==> config.mk <==
export PLATFORM = asap7
export DESIGN_NAME = calc_datapath_flat
export DESIGN_NICKNAME = d
export VERILOG_FILES = /design/src/rtl/calc_pkg.sv /design/src/rtl/calc_datapath_if.sv /design/src/rtl/seq_muldiv.sv /design/src/rtl/calc_datapath.sv /design/src/flat_wrapper.sv
export SDC_FILE = /design/constraint.sdc
export NUM_CORES = 1
export LEC_CHECK = 0
export BUFFER_PORTS_ARGS = -buffer_cell BUFx2_ASAP7_75t_R
export CORE_MARGIN = 2.5
export CORE_UTILIZATION = 50
export CORNER = TC
export DETAILED_ROUTE_END_ITERATION = 6
export HOLD_SLACK_MARGIN = 8.0
export PLACE_DENSITY = 0.69
export SLEW_MARGIN = 40
export SYNTH_ARGS = -nofsm -noshare
export SYNTH_HDL_FRONTEND = slang
export SYNTH_SLANG_ARGS = --single-unit
export TNS_END_PERCENT = 1
==> constraint.sdc <==
# times in ps, capacitances in fF
create_clock -name clk -period 1195 [get_ports clk]
set_input_delay 179.25 -clock clk [delete_from_list [all_inputs] [get_ports clk]]
set_output_delay 179.25 -clock clk [all_outputs]
set_load 1 [all_outputs]
==> src/rtl/calc_pkg.sv <==
// -----------------------------------------------------------------------------
// calc_pkg
// Shared types for the calculator datapath: the operation encoding driven by
// the op switches and the result-sequencing FSM state encoding.
// -----------------------------------------------------------------------------
package calc_pkg;

  // Operation select as wired on the op switches.
  typedef enum logic [1:0] {
    OP_ADD = 2'd0,
    OP_SUB = 2'd1,
    OP_MUL = 2'd2,
    OP_DIV = 2'd3
  } op_t;

  // IDLE: waiting for a result request; CALC: iterative mul/div running;
  // DONE: result register holds a finished value.
  typedef enum logic [1:0] {
    IDLE = 2'd0,
    CALC = 2'd1,
    DONE = 2'd2
  } calc_state_t;

endpackage

==> src/rtl/calc_datapath_if.sv <==
// -----------------------------------------------------------------------------
// calc_datapath_if
// Bundle between the state selector / display driver side (master) and the
// calculator datapath (slave).
//   en1, en2, en3 : one-hot entry-state enables (A entry, B entry, result)
//   sw            : operand switches, unsigned, WIDTH bits
//   op            : operation select
//   display       : 2*WIDTH value for the display driver
//   busy          : iterative computation in progress
//   result_valid  : result register holds a finished result
//   neg           : subtract result was negative (display shows magnitude)
//   err_div0      : divide attempted with B = 0
// -----------------------------------------------------------------------------
interface calc_datapath_if #(
  parameter int WIDTH = 8
);
  import calc_pkg::*;

  logic                 en1;
  logic                 en2;
  logic                 en3;
  logic [WIDTH-1:0]     sw;
  op_t                  op;
  logic [2*WIDTH-1:0]   display;
  logic                 busy;
  logic                 result_valid;
  logic                 neg;
  logic                 err_div0;

  modport master (
    output en1, en2, en3, sw, op,
    input  display, busy, result_valid, neg, err_div0
  );

  modport slave (
    input  en1, en2, en3, sw, op,
    output display, busy, result_valid, neg, err_div0
  );

endinterface

==> src/rtl/seq_muldiv.sv <==
// -----------------------------------------------------------------------------
// seq_muldiv
// Iterative unsigned shift-add multiplier / restoring divider, one bit per
// step. The parent owns the iteration count and sequencing.
//   clk, reset : clock, asynchronous active-high reset
//   load       : capture operands and mode (is_div) for a new operation
//   is_div     : 1 = a / b, 0 = a * b
//   a, b       : operands
//   step       : advance one iteration
//   out        : value the work register takes after the current step
//                (product, or {remainder, quotient}); valid as a final
//                result on the cycle the last step is applied
// -----------------------------------------------------------------------------
module seq_muldiv #(
  parameter int WIDTH = 8
) (
  input  logic                 clk,
  input  logic                 reset,
  input  logic                 load,
  input  logic                 is_div,
  input  logic [WIDTH-1:0]     a,
  input  logic [WIDTH-1:0]     b,
  input  logic                 step,
  output logic [2*WIDTH-1:0]   out
);

  // Work register layout, shared by both modes:
  //   mul: [2W] unused (0), [2W-1:W] partial product high, [W-1:0] multiplier
  //        bits still to consume / product low bits shifted in
  //   div: [2W:W] partial remainder (W+1 bits), [W-1:0] dividend bits still to
  //        consume / quotient bits shifted in
  logic [2*WIDTH:0]   work;
  logic [2*WIDTH:0]   work_next;
  logic [WIDTH-1:0]   operand;   // multiplicand (mul) or divisor (div)
  logic               div_mode;

  logic [WIDTH-1:0]   addend;
  logic [WIDTH:0]     sum;
  logic [2*WIDTH:0]   shifted;
  logic [WIDTH+1:0]   diff;

  // NOTE: every signal assigned in always_comb gets a default first so no
  // path leaves it unassigned, which would otherwise infer a latch.
  always_comb begin
    work_next = work;
    addend    = '0;
    sum       = '0;
    shifted   = '0;
    diff      = '0;
    if (div_mode) begin
      // Shift next dividend bit into the remainder, then trial-subtract.
      // A clear borrow bit means the subtraction stands and the quotient
      // bit is 1; otherwise the shifted remainder is kept (restored).
      shifted   = {work[2*WIDTH-1:0], 1'b0};
      diff      = {1'b0, shifted[2*WIDTH:WIDTH]} - {2'b00, operand};
      work_next = shifted;
      if (!diff[WIDTH+1]) begin
        work_next[2*WIDTH:WIDTH] = diff[WIDTH:0];
        work_next[0]             = 1'b1;
      end
    end else begin
      // Add multiplicand when the current multiplier LSB is set, then shift
      // the whole {high, low} pair right by one.
      addend    = work[0] ? operand : '0;
      sum       = {1'b0, work[2*WIDTH-1:WIDTH]} + {1'b0, addend};
      work_next = {1'b0, sum, work[WIDTH-1:1]};
    end
  end

  // Bit 2W is always 0 once a step completes (remainder < divisor), so the
  // low 2W bits are the product or {remainder, quotient} directly.
  assign out = work_next[2*WIDTH-1:0];

  // NOTE: sequential state is updated with non-blocking assignments so every
  // register samples pre-edge values regardless of statement order.
  always_ff @(posedge clk or posedge reset) begin
    if (reset) begin
      work     <= '0;
      operand  <= '0;
      div_mode <= 1'b0;
    end else if (load) begin
      div_mode <= is_div;
      operand  <= is_div ? b : a;
      work     <= {{(WIDTH+1){1'b0}}, (is_div ? a : b)};
    end else if (step) begin
      work     <= work_next;
    end
  end

endmodule

==> src/rtl/calc_datapath.sv <==
// -----------------------------------------------------------------------------
// calc_datapath
// Calculator datapath downstream of the button-driven state selector.
// Captures operand A while en1 is high and operand B while en2 is high; on
// the rising edge of en3 computes A op B (add/sub in one cycle, mul/div over
// WIDTH cycles in seq_muldiv) and presents the value on the display bus.
//   clk   : system clock
//   reset : asynchronous, active-high reset
//   bus   : calc_datapath_if.slave (enables, switches, op, display, status)
// -----------------------------------------------------------------------------
module calc_datapath
  import calc_pkg::*;
#(
  parameter int WIDTH = 8
) (
  input  logic           clk,
  input  logic           reset,
  calc_datapath_if.slave bus
);

  localparam int CNT_W = $clog2(WIDTH + 1);

  logic [WIDTH-1:0]     a_q;
  logic [WIDTH-1:0]     b_q;
  logic                 en3_d;
  calc_state_t          state;
  calc_state_t          state_next;
  logic [CNT_W-1:0]     counter;
  logic [2*WIDTH-1:0]   result;
  logic                 neg_q;
  logic                 err_q;

  logic                 start;
  logic                 unit_load;
  logic                 unit_step;
  logic                 last_step;
  logic [2*WIDTH-1:0]   unit_out;
  logic [WIDTH:0]       sum_ab;
  logic [WIDTH-1:0]     diff_ab;
  logic                 b_gt_a;

  // Start edge: first cycle of en3 after it has been low for an edge.
  assign start = bus.en3 && !en3_d;

  assign sum_ab  = {1'b0, a_q} + {1'b0, b_q};
  assign b_gt_a  = b_q > a_q;
  assign diff_ab = b_gt_a ? (b_q - a_q) : (a_q - b_q);

  seq_muldiv #(
    .WIDTH (WIDTH)
  ) u_muldiv (
    .clk    (clk),
    .reset  (reset),
    .load   (unit_load),
    .is_div (bus.op == OP_DIV),
    .a      (a_q),
    .b      (b_q),
    .step   (unit_step),
    .out    (unit_out)
  );

  // Next-state and iteration-unit control.
  always_comb begin
    state_next = state;
    unit_load  = 1'b0;
    unit_step  = 1'b0;
    last_step  = 1'b0;
    unique case (state)
      IDLE: begin
        if (start) begin
          unique case (bus.op)
            OP_MUL: begin
              unit_load  = 1'b1;
              state_next = CALC;
            end
            OP_DIV: begin
              if (b_q != '0) begin
                unit_load  = 1'b1;
                state_next = CALC;
              end else begin
                state_next = DONE;
              end
            end
            default: state_next = DONE;
          endcase
        end
      end
      CALC: begin
        // Dropping en3 mid-calculation abandons the partial work.
        if (!bus.en3) begin
          state_next = IDLE;
        end else begin
          unit_step = 1'b1;
          if (counter == CNT_W'(1)) begin
            last_step  = 1'b1;
            state_next = DONE;
          end
        end
      end
      DONE: begin
        if (!bus.en3) state_next = IDLE;
      end
      default: state_next = IDLE;
    endcase
  end

  always_ff @(posedge clk or posedge reset) begin
    if (reset) state <= IDLE;
    else       state <= state_next;
  end

  // Operand capture runs regardless of FSM state; en1 wins over en2.
  // NOTE: every register here, operands and result included, is cleared by
  // reset so the display and status come up at a defined zero.
  always_ff @(posedge clk or posedge reset) begin
    if (reset) begin
      a_q   <= '0;
      b_q   <= '0;
      en3_d <= 1'b0;
    end else begin
      en3_d <= bus.en3;
      if (bus.en1)      a_q <= bus.sw;
      else if (bus.en2) b_q <= bus.sw;
    end
  end

  // Result register, flags and iteration counter.
  always_ff @(posedge clk or posedge reset) begin
    if (reset) begin
      result  <= '0;
      neg_q   <= 1'b0;
      err_q   <= 1'b0;
      counter <= '0;
    end else if (state == IDLE && start) begin
      neg_q <= 1'b0;
      err_q <= 1'b0;
      unique case (bus.op)
        OP_ADD: result <= {{(WIDTH-1){1'b0}}, sum_ab};
        OP_SUB: begin
          result <= {{WIDTH{1'b0}}, diff_ab};
          neg_q  <= b_gt_a;
        end
        OP_MUL: counter <= CNT_W'(WIDTH);
        OP_DIV: begin
          if (b_q == '0) begin
            result <= '0;
            err_q  <= 1'b1;
          end else begin
            counter <= CNT_W'(WIDTH);
          end
        end
        default: ;
      endcase
    end else if (unit_step) begin
      counter <= counter - CNT_W'(1);
      if (last_step) result <= unit_out;
    end
  end

  assign bus.busy         = (state == CALC);
  assign bus.result_valid = (state == DONE);
  assign bus.neg          = neg_q;
  assign bus.err_div0     = err_q;

  // Live switches while entering an operand, finished result in the result
  // state, blank otherwise.
  always_comb begin
    bus.display = '0;
    if (bus.en1 || bus.en2)                 bus.display = {{WIDTH{1'b0}}, bus.sw};
    else if (bus.en3 && bus.result_valid)   bus.display = result;
  end

endmodule

==> src/flat_wrapper.sv <==
// flat-port wrapper written by rule: the top's interface ports become plain ports
module calc_datapath_flat import calc_pkg::*;
#(
  parameter int WIDTH = 8
)
  (clk, reset, bus_en1, bus_en2, bus_en3, bus_sw, bus_op, bus_display, bus_busy, bus_result_valid, bus_neg, bus_err_div0);
  calc_datapath_if #(.WIDTH(WIDTH)) bus_i ();
  input  logic clk;
  input  logic reset;
  input wire logic [$bits(bus_i.en1)-1:0] bus_en1;
  input wire logic [$bits(bus_i.en2)-1:0] bus_en2;
  input wire logic [$bits(bus_i.en3)-1:0] bus_en3;
  input wire logic [$bits(bus_i.sw)-1:0] bus_sw;
  input wire logic [$bits(bus_i.op)-1:0] bus_op;
  output wire logic [$bits(bus_i.display)-1:0] bus_display;
  output wire logic [$bits(bus_i.busy)-1:0] bus_busy;
  output wire logic [$bits(bus_i.result_valid)-1:0] bus_result_valid;
  output wire logic [$bits(bus_i.neg)-1:0] bus_neg;
  output wire logic [$bits(bus_i.err_div0)-1:0] bus_err_div0;
  assign bus_i.en1 = bus_en1;
  assign bus_i.en2 = bus_en2;
  assign bus_i.en3 = bus_en3;
  assign bus_i.sw = bus_sw;
  assign bus_i.op = bus_op;
  assign bus_display = bus_i.display;
  assign bus_busy = bus_i.busy;
  assign bus_result_valid = bus_i.result_valid;
  assign bus_neg = bus_i.neg;
  assign bus_err_div0 = bus_i.err_div0;
  calc_datapath #(.WIDTH(WIDTH)) u_core (.clk(clk), .reset(reset), .bus(bus_i));
endmodule
==> impl_metrics.env, run 1 <==
export IMPL_status="complete, no violations"
export IMPL_drc_errors=0
export IMPL_multi_input_area_um2=50.6
export IMPL_vdd_drop_max_mv=1.01
export IMPL_worst_slew_pin_transition_ps=182
export IMPL_synth_compound_area_share_pct=27.6
export IMPL_grt_remaining_overflow=0
export IMPL_ant_nets=0
export IMPL_yosys_most_used_dff="DFFASRHQNx1"
export IMPL_yosysSeqAreaShare_pct=30.7
export IMPL_rsz0062_at_grt="false"
export IMPL_seqCellArea_um2=25.0
export IMPL_die_area_um2=316
export IMPL_ioPinCount=35
export IMPL_groute_usage_overall_pct=7.27
export IMPL_grt_max_degree=26
export IMPL_hold_class="reg2reg"
export IMPL_synth_xor_area_share_pct=7.50
export IMPL_row_count=46
export IMPL_routedWlPerCell_um=2.45
export IMPL_synth_area_um2=81.6
export IMPL_cts_root_buf="BUFx4"
export IMPL_fin_worst_skew_ps=4.64
export IMPL_final_hold_violation_count=0
export IMPL_leakagePower_nw=62.0
export IMPL_die_x_um=17.8
export IMPL_h_tree_depth=3
export IMPL_pwr_density_cell_nw_per_um2=4070
export IMPL_detail_route_iter0_violations=163
export IMPL_cts_hold_buf=0
export IMPL_drv_slew=0
export IMPL_fin_ws_ps=585
export IMPL_ys_warn_count=1
export IMPL_portBuffers=34
export IMPL_dr_pass1_iters=4
export IMPL_cp_slowest_stage_delay_ps=97
export IMPL_crit_chain="BUFx2 -> NOR2x1 -> NAND2x1 -> NOR2x1 -> BUFx2"
export IMPL_timing_rr_start="u_core.a_q[1]$_DFFE_PP0P_"
export IMPL_period_needed_ps=610
export IMPL_cp_end_kind="primary output"
export IMPL_synth_simple_gate_area_share_pct=21.2
export IMPL_min_from="u_core.result[13]$_DFFE_PP0P_"
export IMPL_hold_path_endpoint="u_core.result[13]$_DFFE_PP0P_"
export IMPL_cts_resized_gates=0
export IMPL_arrival_ps=431
export IMPL_area_delta_synth_final_pct=9.06
export IMPL_grt_pass1_vias=5544
export IMPL_postCtsSetupBuffers=0
export IMPL_dp_hpwl_um=1490
export IMPL_ys_ff_latch=66
export IMPL_maxCapViolations=0
export IMPL_crit_path_start_kind="input port"
export IMPL_gp_congestion=0.592
export IMPL_reg2reg_slack_ps=702
export IMPL_grt_first_pass_wirelength_um=2980
export IMPL_vias=6123
export IMPL_core_area_um2=158
export IMPL_slew_headroom_pct=43.2
export IMPL_drive_gt1_share_pct=35.5
export IMPL_dp_worst_setup_slack_ps=586
export IMPL_clkSinkCount=66
export IMPL_clock_latency_ps=64
export IMPL_start_util_pct=51.8
export IMPL_num_antenna_cells=0
export IMPL_layout_worst_path_cycle_share_pct=51.1
export IMPL_die_h_um=17.8
export IMPL_path_buf_inv=2
export IMPL_required_ps=1016
export IMPL_num_nets_final=717
export IMPL_r2r_cells=13
export IMPL_fin_setup_tns_ps=0
export IMPL_synth_comb_area_leader="compound AO/OA/AOI/OAI gates"
export IMPL_cp_slowest_cell="NAND2x1"
export IMPL_yosys_area_top_type="DFFASRHQNx1"
export IMPL_crit_path_max_fanout=13
export IMPL_rr_endpoint="u_core.result[7]$_DFFE_PP0P_"
export IMPL_min_path_cells=1
export IMPL_cts_inserted_buffers=9
export IMPL_cpLargestDelayFamily="simple AND/OR/NAND/NOR gates"
export IMPL_wirelength_um=1930
export IMPL_synth_area_top_cells="DFFASRHQNx1 31%, XNOR2x2 5.9%, NAND2x1 5.6%, OA21x2 5.5%, AO21x1 5.5%"
export IMPL_cts_tree="done"
export IMPL_syn_inst=618
export IMPL_drt_vias_per_instance=7.75
export IMPL_finalSetupViolCount=0
export IMPL_fillers=865
export IMPL_synthArstFlopShare_pct=100
export IMPL_synth_top_cell_area_share_pct=30.7
export IMPL_cts_buffer_depth=2
export IMPL_avgSynthCellArea_um2=0.132
export IMPL_clk_pin_slew_ps=22
export IMPL_synth_cell_types=46
export IMPL_synth_adder_area_share_pct=5.65
export IMPL_critPathKind="in2out"
export IMPL_fmax_mhz=1640
==> cell families (layout without fill, tap and decap cells) <==
logic type / count (synthesis) / after routing
compound gates: 194 / 194
xor+xnor: 38 / 38
fa+ha+maj: 30 / 30
buf+inv: 100 / 115
flops: 66 / 66
other cells: 1 / 66
simple gates: 189 / 189
==> state kept, by name (all words and copies together) (netlist names) <==
name / count
u_core.bus.err_div0: 1
u_core.u_muldiv.work: 16
u_core.result: 16
u_core.en3_d: 1
u_core.state: 2
u_core.counter: 4
u_core.bus.neg: 1
u_core.u_muldiv.div_mode: 1
u_core.b_q: 8
u_core.a_q: 8
u_core.u_muldiv.operand: 8
==> synth_stat cells, types with 2 or more instances <==
library cell  count
OA22x2            8
OA21x2           44
OAI21x1          17
XNOR2x1           2
AO21x1           51
AND2x2           32
OAI22x1          11
AOI21x1           6
XNOR2x2          30
AND3x1           23
FAx1              9
XOR2x2            6
OR3x1            18
DFFASRHQNx1      66
AO31x2            3
AOI22x1           2
INVx1            57
NOR2x1           23
OR2x2            18
BUFx2            35
OR4x1             3
MAJx2            20
NOR3x1            2
BUFx6f            2
NAND2x1          52
NAND3x1           3
INVx2             3
AOI211x1          2
OA211x2          20
AO22x1           10
AO221x1          14
BUFx3             2
AND4x1           11
==> worst max-delay path by stage <==
| stage | start | to | slack [ps] | cells past startpoint |
|---|---|---|---|---|
| after floorplan | bus_en1 | bus_display[4] | 709 | 4 |
| after global placement | bus_en1 | bus_display[15] | 590 | 5 |
| after detailed placement | bus_en1 | bus_display[5] | 586 | 5 |
| after CTS | bus_en1 | bus_display[5] | 587 | 5 |
| after global routing | bus_en1 | bus_display[10] | 572 | 5 |
| final | bus_en1 | bus_display[9] | 585 | 5 |
==> stage by stage <==
step / total power [mW] / std cells / hold WS, ps / utilization (%) / instance area, µm²
6_report: 0.362 / 790 / 59.1 / 56.5 / 89.0
4_1_cts: 0.361 / 790 / 59.3 / 56.5 / 89.0
5_1_grt: 0.375 / 790 / 60.8 / 56.5 / 89.0
3_5_place_dp: 0.314 / 774 / 59.9 / 55.4 / 87.3
3_3_place_gp: 0.311 / 770 / 59.3 / 54.8 / 86.4
2_1_floorplan: 0.295 / 683 / 56.1 / - / 84.4
==> layout by cell type (no fill, tap or decap), types with 20 or more instances in the layout <==
cell type,count
NOR2x1,23
TIEHIx1,66
AND2x2,32
MAJx2,20
BUFx2,36
NAND2x1,52
OA21x2,44
AND3x1,23
AO21x1,51
OA211x2,20
INVx1,56
DFFASRHQNx1,66
XNOR2x2,30
==> where the power goes <==
group	internal [mW]	total, mW	switching [mW]
Clock	0.0232	0.0478	0.0246
Combinational	0.107	0.201	0.0938
Sequential	0.0803	0.114	0.0332
==> area by class of cell <==
type,instances,area share (%)
Multi-Input combinational cell,451,56.8
Sequential cell,66,28.1
Timing Repair Buffer,39,3.83
Tie cell,66,3.24
Inverter,60,3.01
Tap cell,92,3.01
Clock buffer,13,1.65
Clock inverter,3,0.279
==> layer usage <==
| metal | up-vias | track usage (%) | wire length, µm |
|---|---|---|---|
| M6 | 0 | 0 | 0 |
| M4 | 40 | 2.99 | 213 |
| M7 | - | 0 | 0 |
| M5 | 0 | 1.41 | 32 |
| M1 | 2207 | - | - |
| M2 | 3489 | 15.6 | 696 |
| M3 | 387 | 15.2 | 991 |
Note: power is estimated with default switching activity, not from simulation.
==> inputs of run 2 (changes only) <==
PLACE_DENSITY = 0.72   (was 0.69)
clock period = 560 ps   (was 1195 ps; I/O delays follow)
==> impl_metrics.env, run 2 (same netlist as run 1, synthesis figures left out) <==
export IMPL_status="complete, no violations"
export IMPL_gp_congestion=0.567
export IMPL_routedWlPerCell_um=2.38
export IMPL_m3_length_um=995
export IMPL_cts_inserted_buffers=9
export IMPL_detail_route_iter0_violations=177
export IMPL_hold_slack_ps=25.7
export IMPL_drt_vias_per_instance=7.67
export IMPL_core_area_um2=158
export IMPL_wl_m4_um=197
export IMPL_ant_nets=0
export IMPL_crit_chain="INVx1 -> FAx1 -> MAJx2 -> OA21x2 -> AO21x1 -> INVx1 -> FAx1 -> MAJx2 -> MAJx2 -> XOR2x2 -> AO221x1 -> AO221x1 -> OA22x2"
export IMPL_finalSetupViolCount=0
export IMPL_h_tree_depth=3
export IMPL_cts_resized_gates=0
export IMPL_rsz0062_at_grt="false"
export IMPL_num_antenna_cells=0
export IMPL_leakagePower_nw=61.3
export IMPL_cp_end_kind="flip-flop"
export IMPL_fin_setup_tns_ps=0
export IMPL_drv_slew=0
export IMPL_die_area_um2=316
export IMPL_vias=6077
export IMPL_start_util_pct=51.8
export IMPL_final_hold_violation_count=0
export IMPL_dp_hpwl_um=1450
export IMPL_cpLargestDelayFamily="adder cells"
export IMPL_fillers=883
export IMPL_seqCellArea_um2=25.0
export IMPL_vdd_drop_max_mv=3.14
export IMPL_groute_usage_overall_pct=7.07
export IMPL_row_count=46
export IMPL_arrival_ps=546
export IMPL_path_buf_inv=2
export IMPL_worst_slew_pin_transition_ps=174
export IMPL_cts_tree="done"
export IMPL_drt_m2_wl_um=664
export IMPL_area_delta_synth_final_pct=8.49
export IMPL_num_nets_final=719
export IMPL_final_core_util_pct=56.2
export IMPL_cp_slowest_stage_delay_ps=76
export IMPL_pwr_density_cell_nw_per_um2=8590
export IMPL_post_place_cells=776
export IMPL_cp_slowest_cell="DFFASRHQNx1"
export IMPL_required_ps=620
export IMPL_period_needed_ps=487
export IMPL_slew_headroom_pct=45.5
export IMPL_crit_path_start_kind="flip-flop"
export IMPL_dr_pass1_iters=4
export IMPL_clock_latency_ps=65
export IMPL_crit_path_max_fanout=5
export IMPL_cts_root_buf="BUFx4"
export IMPL_die_x_um=17.8
export IMPL_critPathKind="reg2reg"
export IMPL_drc_errors=0
export IMPL_layout_worst_path_cycle_share_pct=86.9
export IMPL_ioPinCount=35
export IMPL_drive_gt1_share_pct=35.7
export IMPL_final_cell_mix="66 x DFFASRHQNx1, 66 x TIEHIx1, 56 x INVx1"
export IMPL_grt_first_pass_wirelength_um=2910
export IMPL_path_common_cell="MAJx2"
export IMPL_hold_class="in2reg"
export IMPL_fin_cells=792
export IMPL_cts_buffer_depth=2
export IMPL_wirelength_um=1890
export IMPL_clkSinkCount=66
export IMPL_fmax_mhz=2050
export IMPL_portBuffers=34
export IMPL_postCtsSetupBuffers=0
export IMPL_grt_remaining_overflow=0
export IMPL_maxCapViolations=0
export IMPL_grt_pass1_vias=5443
export IMPL_reg_largest_list="u_core.result: 16 flops, u_core.u_muldiv.work: 16 flops"
export IMPL_grt_max_degree=40
export IMPL_cts_hold_buf=0
export IMPL_multi_input_area_um2=50.6
export IMPL_clk_pin_slew_ps=23
export IMPL_die_h_um=17.8
export IMPL_fin_worst_skew_ps=4.64
run 2: changes by cell type in the layout (fill, tap and decap cells not counted), sizes merged:
cell	change
BUF	-2
INV	+4
run 2: per-stage QoR:
step	setup slack [ps]	total power, mW	cell area, µm²
after floorplan	104	0.628	84.4
after global placement	90.5	0.664	86.7
after detailed placement	80.0	0.670	87.1
after CTS	77.1	0.759	88.5
after global routing	61.7	0.787	88.5
final	73.3	0.761	88.5
run 2: per-layer routing:
layer | vias up | global-route usage, % | share of wire, %
M4 | 34 | 2.13 | 10
M3 | 386 | 15.1 | 53
M2 | 3445 | 15.2 | 35
M7 | - | 0 | 0
M5 | 0 | 1.54 | 1.5
M1 | 2212 | - | -
M6 | 0 | 0 | 0
run 2: final cells by class:
cell class,count,share of cell area (%)
inverter,60,3.03
timing repair buffer,41,3.62
multi-input combinational,451,57.1
clock buffer,9,1.04
tie,66,3.26
tap,92,3.03
clock inverter,7,0.609
sequential,66,28.3
run 2: worst paths after layout:
check | startpoint | end | slack (ps) | cells past startpoint
max in group asynchronous | reset | u_core.a_q[0]$_DFFE_PP0P_ | 401 | 3
worst max register to register | u_core.a_q[1]$_DFFE_PP0P_ | u_core.result[7]$_DFFE_PP0P_ | 73 | 13
worst max-delay path | u_core.a_q[1]$_DFFE_PP0P_ | u_core.result[7]$_DFFE_PP0P_ | 73 | 13
worst min register to register | u_core.result[13]$_DFFE_PP0P_ | u_core.result[13]$_DFFE_PP0P_ | 59 | 1
min in group asynchronous | reset | u_core.a_q[2]$_DFFE_PP0P_ | 45 | 2
worst min-delay path | bus_en3 | u_core.en3_d$_DFF_PP0_ | 26 | 1
run 2: power by group:
part           switching, mW  internal (mW)  total (mW)
sequential            0.0617          0.171       0.233
combinational          0.208          0.229       0.438
clock                 0.0559         0.0341      0.0901
==> inputs of run 3 (changes only) <==
ABC_AREA = 1   (was not set)
==> impl_metrics.env, run 3 <==
export IMPL_hold_class="in2async"
export IMPL_clkSinkCount=66
export IMPL_crit_path_max_fanout=26
export IMPL_cts_hold_buf=0
export IMPL_grt_first_pass_wirelength_um=3040
export IMPL_die_x_um=18.2
export IMPL_leakagePower_nw=65.6
export IMPL_multi_input_area_um2=54.3
export IMPL_yosys_area_top_type="DFFASRHQNx1"
export IMPL_ys_warn_count=1
export IMPL_pwr_density_cell_nw_per_um2=8420
export IMPL_critPathKind="reg2reg"
export IMPL_synthArstFlopShare_pct=100
export IMPL_layout_commonest_cell="INVx1"
export IMPL_layout_worst_path_cycle_share_pct=77.3
export IMPL_synth_cell_types=36
export IMPL_synth_top_cells_by_count="102 x INVx1, 81 x NOR2x1, 75 x AO21x1"
export IMPL_die_area_um2=332
export IMPL_fin_setup_tns_ps=0
export IMPL_groute_usage_overall_pct=7.20
export IMPL_synth_area_top_cells="DFFASRHQNx1 29%, OAI21x1 8.7%, NOR2x1 8.1%, AO21x1 7.5%, NAND2x1 7.0%"
export IMPL_worst_slew_pin_transition_ps=145
export IMPL_p_int_mw=0.401
export IMPL_path_common_cell="NAND2x2"
export IMPL_vias=6481
export IMPL_fin_worst_skew_ps=4.25
export IMPL_p_sw_mw=0.401
export IMPL_hold_slack_ps=18.5
export IMPL_final_cell_mix="101 x INVx1, 81 x NOR2x1, 75 x AO21x1"
export IMPL_crit_path_start_kind="flip-flop"
export IMPL_p_seq_share_pct=29.2
export IMPL_area_delta_synth_final_pct=8.84
export IMPL_cts_buffer_depth=2
export IMPL_final_hold_violation_count=0
export IMPL_grt_max_degree=42
export IMPL_reg_largest_list="u_core.result: 16 flops, u_core.u_muldiv.work: 16 flops"
export IMPL_cts_inserted_buffers=9
export IMPL_core_area_um2=171
export IMPL_row_count=48
export IMPL_gp_congestion=0.576
export IMPL_finalSetupViolCount=0
export IMPL_die_h_um=18.2
export IMPL_pwr_share_clk_pct=11.7
export IMPL_cp_end_kind="flip-flop"
export IMPL_avgSynthCellArea_um2=0.121
export IMPL_arrival_ps=478
export IMPL_cp_slowest_cell="DFFASRHQNx1"
export IMPL_period_needed_ps=433
export IMPL_fin_ws_ps=127
export IMPL_start_util_pct=51.3
export IMPL_fillers=910
export IMPL_ioPinCount=35
export IMPL_num_nets_final=831
export IMPL_power_share_combinational_pct=59.1
export IMPL_drt_vias_per_instance=7.14
export IMPL_synth_top_cell_area_share_pct=28.6
export IMPL_ant_nets=0
export IMPL_cts_root_buf="BUFx4"
export IMPL_h_tree_depth=3
export IMPL_seqCellArea_um2=25.0
export IMPL_vdd_drop_max_mv=2.26
export IMPL_yosysSeqAreaShare_pct=28.6
export IMPL_dp_hpwl_um=1600
export IMPL_clk_pin_slew_ps=25
export IMPL_postCtsSetupBuffers=0
export IMPL_sw_frac_of_total_pct=50.0
export IMPL_drive_gt1_share_pct=19.2
export IMPL_rsz0062_at_grt="false"
export IMPL_required_ps=605
export IMPL_status="complete, no violations"
export IMPL_cp_slowest_stage_delay_ps=104
export IMPL_cts_tree="done"
export IMPL_slew_headroom_pct=54.5
export IMPL_yosys_most_used_dff="DFFASRHQNx1"
export IMPL_wirelength_um=1950
export IMPL_drc_errors=0
export IMPL_fmax_mhz=2310
export IMPL_detail_route_iter0_violations=149
export IMPL_grt_pass1_vias=5815
export IMPL_synth_most_common_cell="INVx1"
export IMPL_syn_inst=726
export IMPL_num_antenna_cells=0
export IMPL_portBuffers=34
export IMPL_drv_slew=0
export IMPL_cts_resized_gates=0
export IMPL_grt_remaining_overflow=0
export IMPL_routedWlPerCell_um=2.15
export IMPL_crit_chain="AND4x1 -> AND3x1 -> NAND2x2 -> NAND2x2 -> AND2x2 -> INVx1 -> NOR2x1 -> AOI21x1 -> OAI21x1"
export IMPL_dp_worst_setup_slack_ps=135
export IMPL_synth_area_um2=87.5
export IMPL_clock_latency_ps=65
export IMPL_maxCapViolations=0
export IMPL_final_core_util_pct=55.8
export IMPL_dr_pass1_iters=4
export IMPL_ys_ff_latch=66
==> run 3: cell families (layout without fill, tap and decap cells) <==
family | after synthesis | after routing | share of synthesized area, %
DFF | 66 | 66 | 28.6
and+or+nand+nor | 234 | 234 | 25.0
other | 1 | 66 | 0.0500
AOI/OAI and AO/OA | 235 | 235 | 28.9
buffers and inverters | 148 | 169 | 9.29
xor gates and xnor gates | 31 | 31 | 5.76
adders and majority gates | 11 | 11 | 2.40
==> run 3: area by class of cell <==
class	count	area share, %
inverter	113	5.43
tie	66	3.03
clock buffer	9	0.964
tap	96	2.94
clock inverter	7	0.888
sequential	66	26.3
multi-input combinational	511	57.0
timing repair buffer	40	3.46
==> run 3: routing by layer <==
metal / GRT usage, % / wire, µm
M7: 0 / 0
M6: 0 / 0
M5: 1.70 / 44
M4: 1.88 / 188
M3: 15.5 / 1030
M2: 15.7 / 691
==> run 3: worst max-delay path, delay by kind of cell, from the launching register on <==
family,cells,cell delay (ps)
simple gates,6,247
buf+inv,1,33
compound gates,2,23
flops,1,104
==> run 3: worst paths after layout <==
path | depth (start not counted) | endpoint | slack [ps] | start
setup / recovery | 9 | u_core.result[8]$_DFFE_PP0P_ | 127 | u_core.b_q[2]$_DFFE_PP0P_
hold / removal | 2 | u_core.a_q[5]$_DFFE_PP0P_ | 18 | reset
setup reg to reg | 9 | u_core.result[8]$_DFFE_PP0P_ | 127 | u_core.b_q[2]$_DFFE_PP0P_
hold reg to reg | 1 | u_core.result[11]$_DFFE_PP0P_ | 60 | u_core.result[11]$_DFFE_PP0P_
max in group asynchronous | 4 | u_core.counter[3]$_DFFE_PP0P_ | 433 | reset
min in group clk | 1 | u_core.en3_d$_DFF_PP0_ | 22 | bus_en3
==> run 3: stage by stage <==
step	cell area, µm²	total power, mW	std cells
global route	95.3	0.832	908
detailed placement	93.0	0.707	890
finish	95.3	0.802	908
floorplan	90.4	0.658	791
global placement	93.0	0.701	890
CTS	94.8	0.800	906
==> run 3: power by group through the flow <==
stage / Sequential (mW) / Combinational [mW] / Clock [mW]
3_3_place_gp: 0.236 / 0.465 / 0
4_1_cts: 0.234 / 0.472 / 0.0944
5_1_grt: 0.238 / 0.495 / 0.0994
6_report: 0.235 / 0.474 / 0.0940
3_5_place_dp: 0.238 / 0.470 / 0
2_1_floorplan: 0.208 / 0.450 / 0
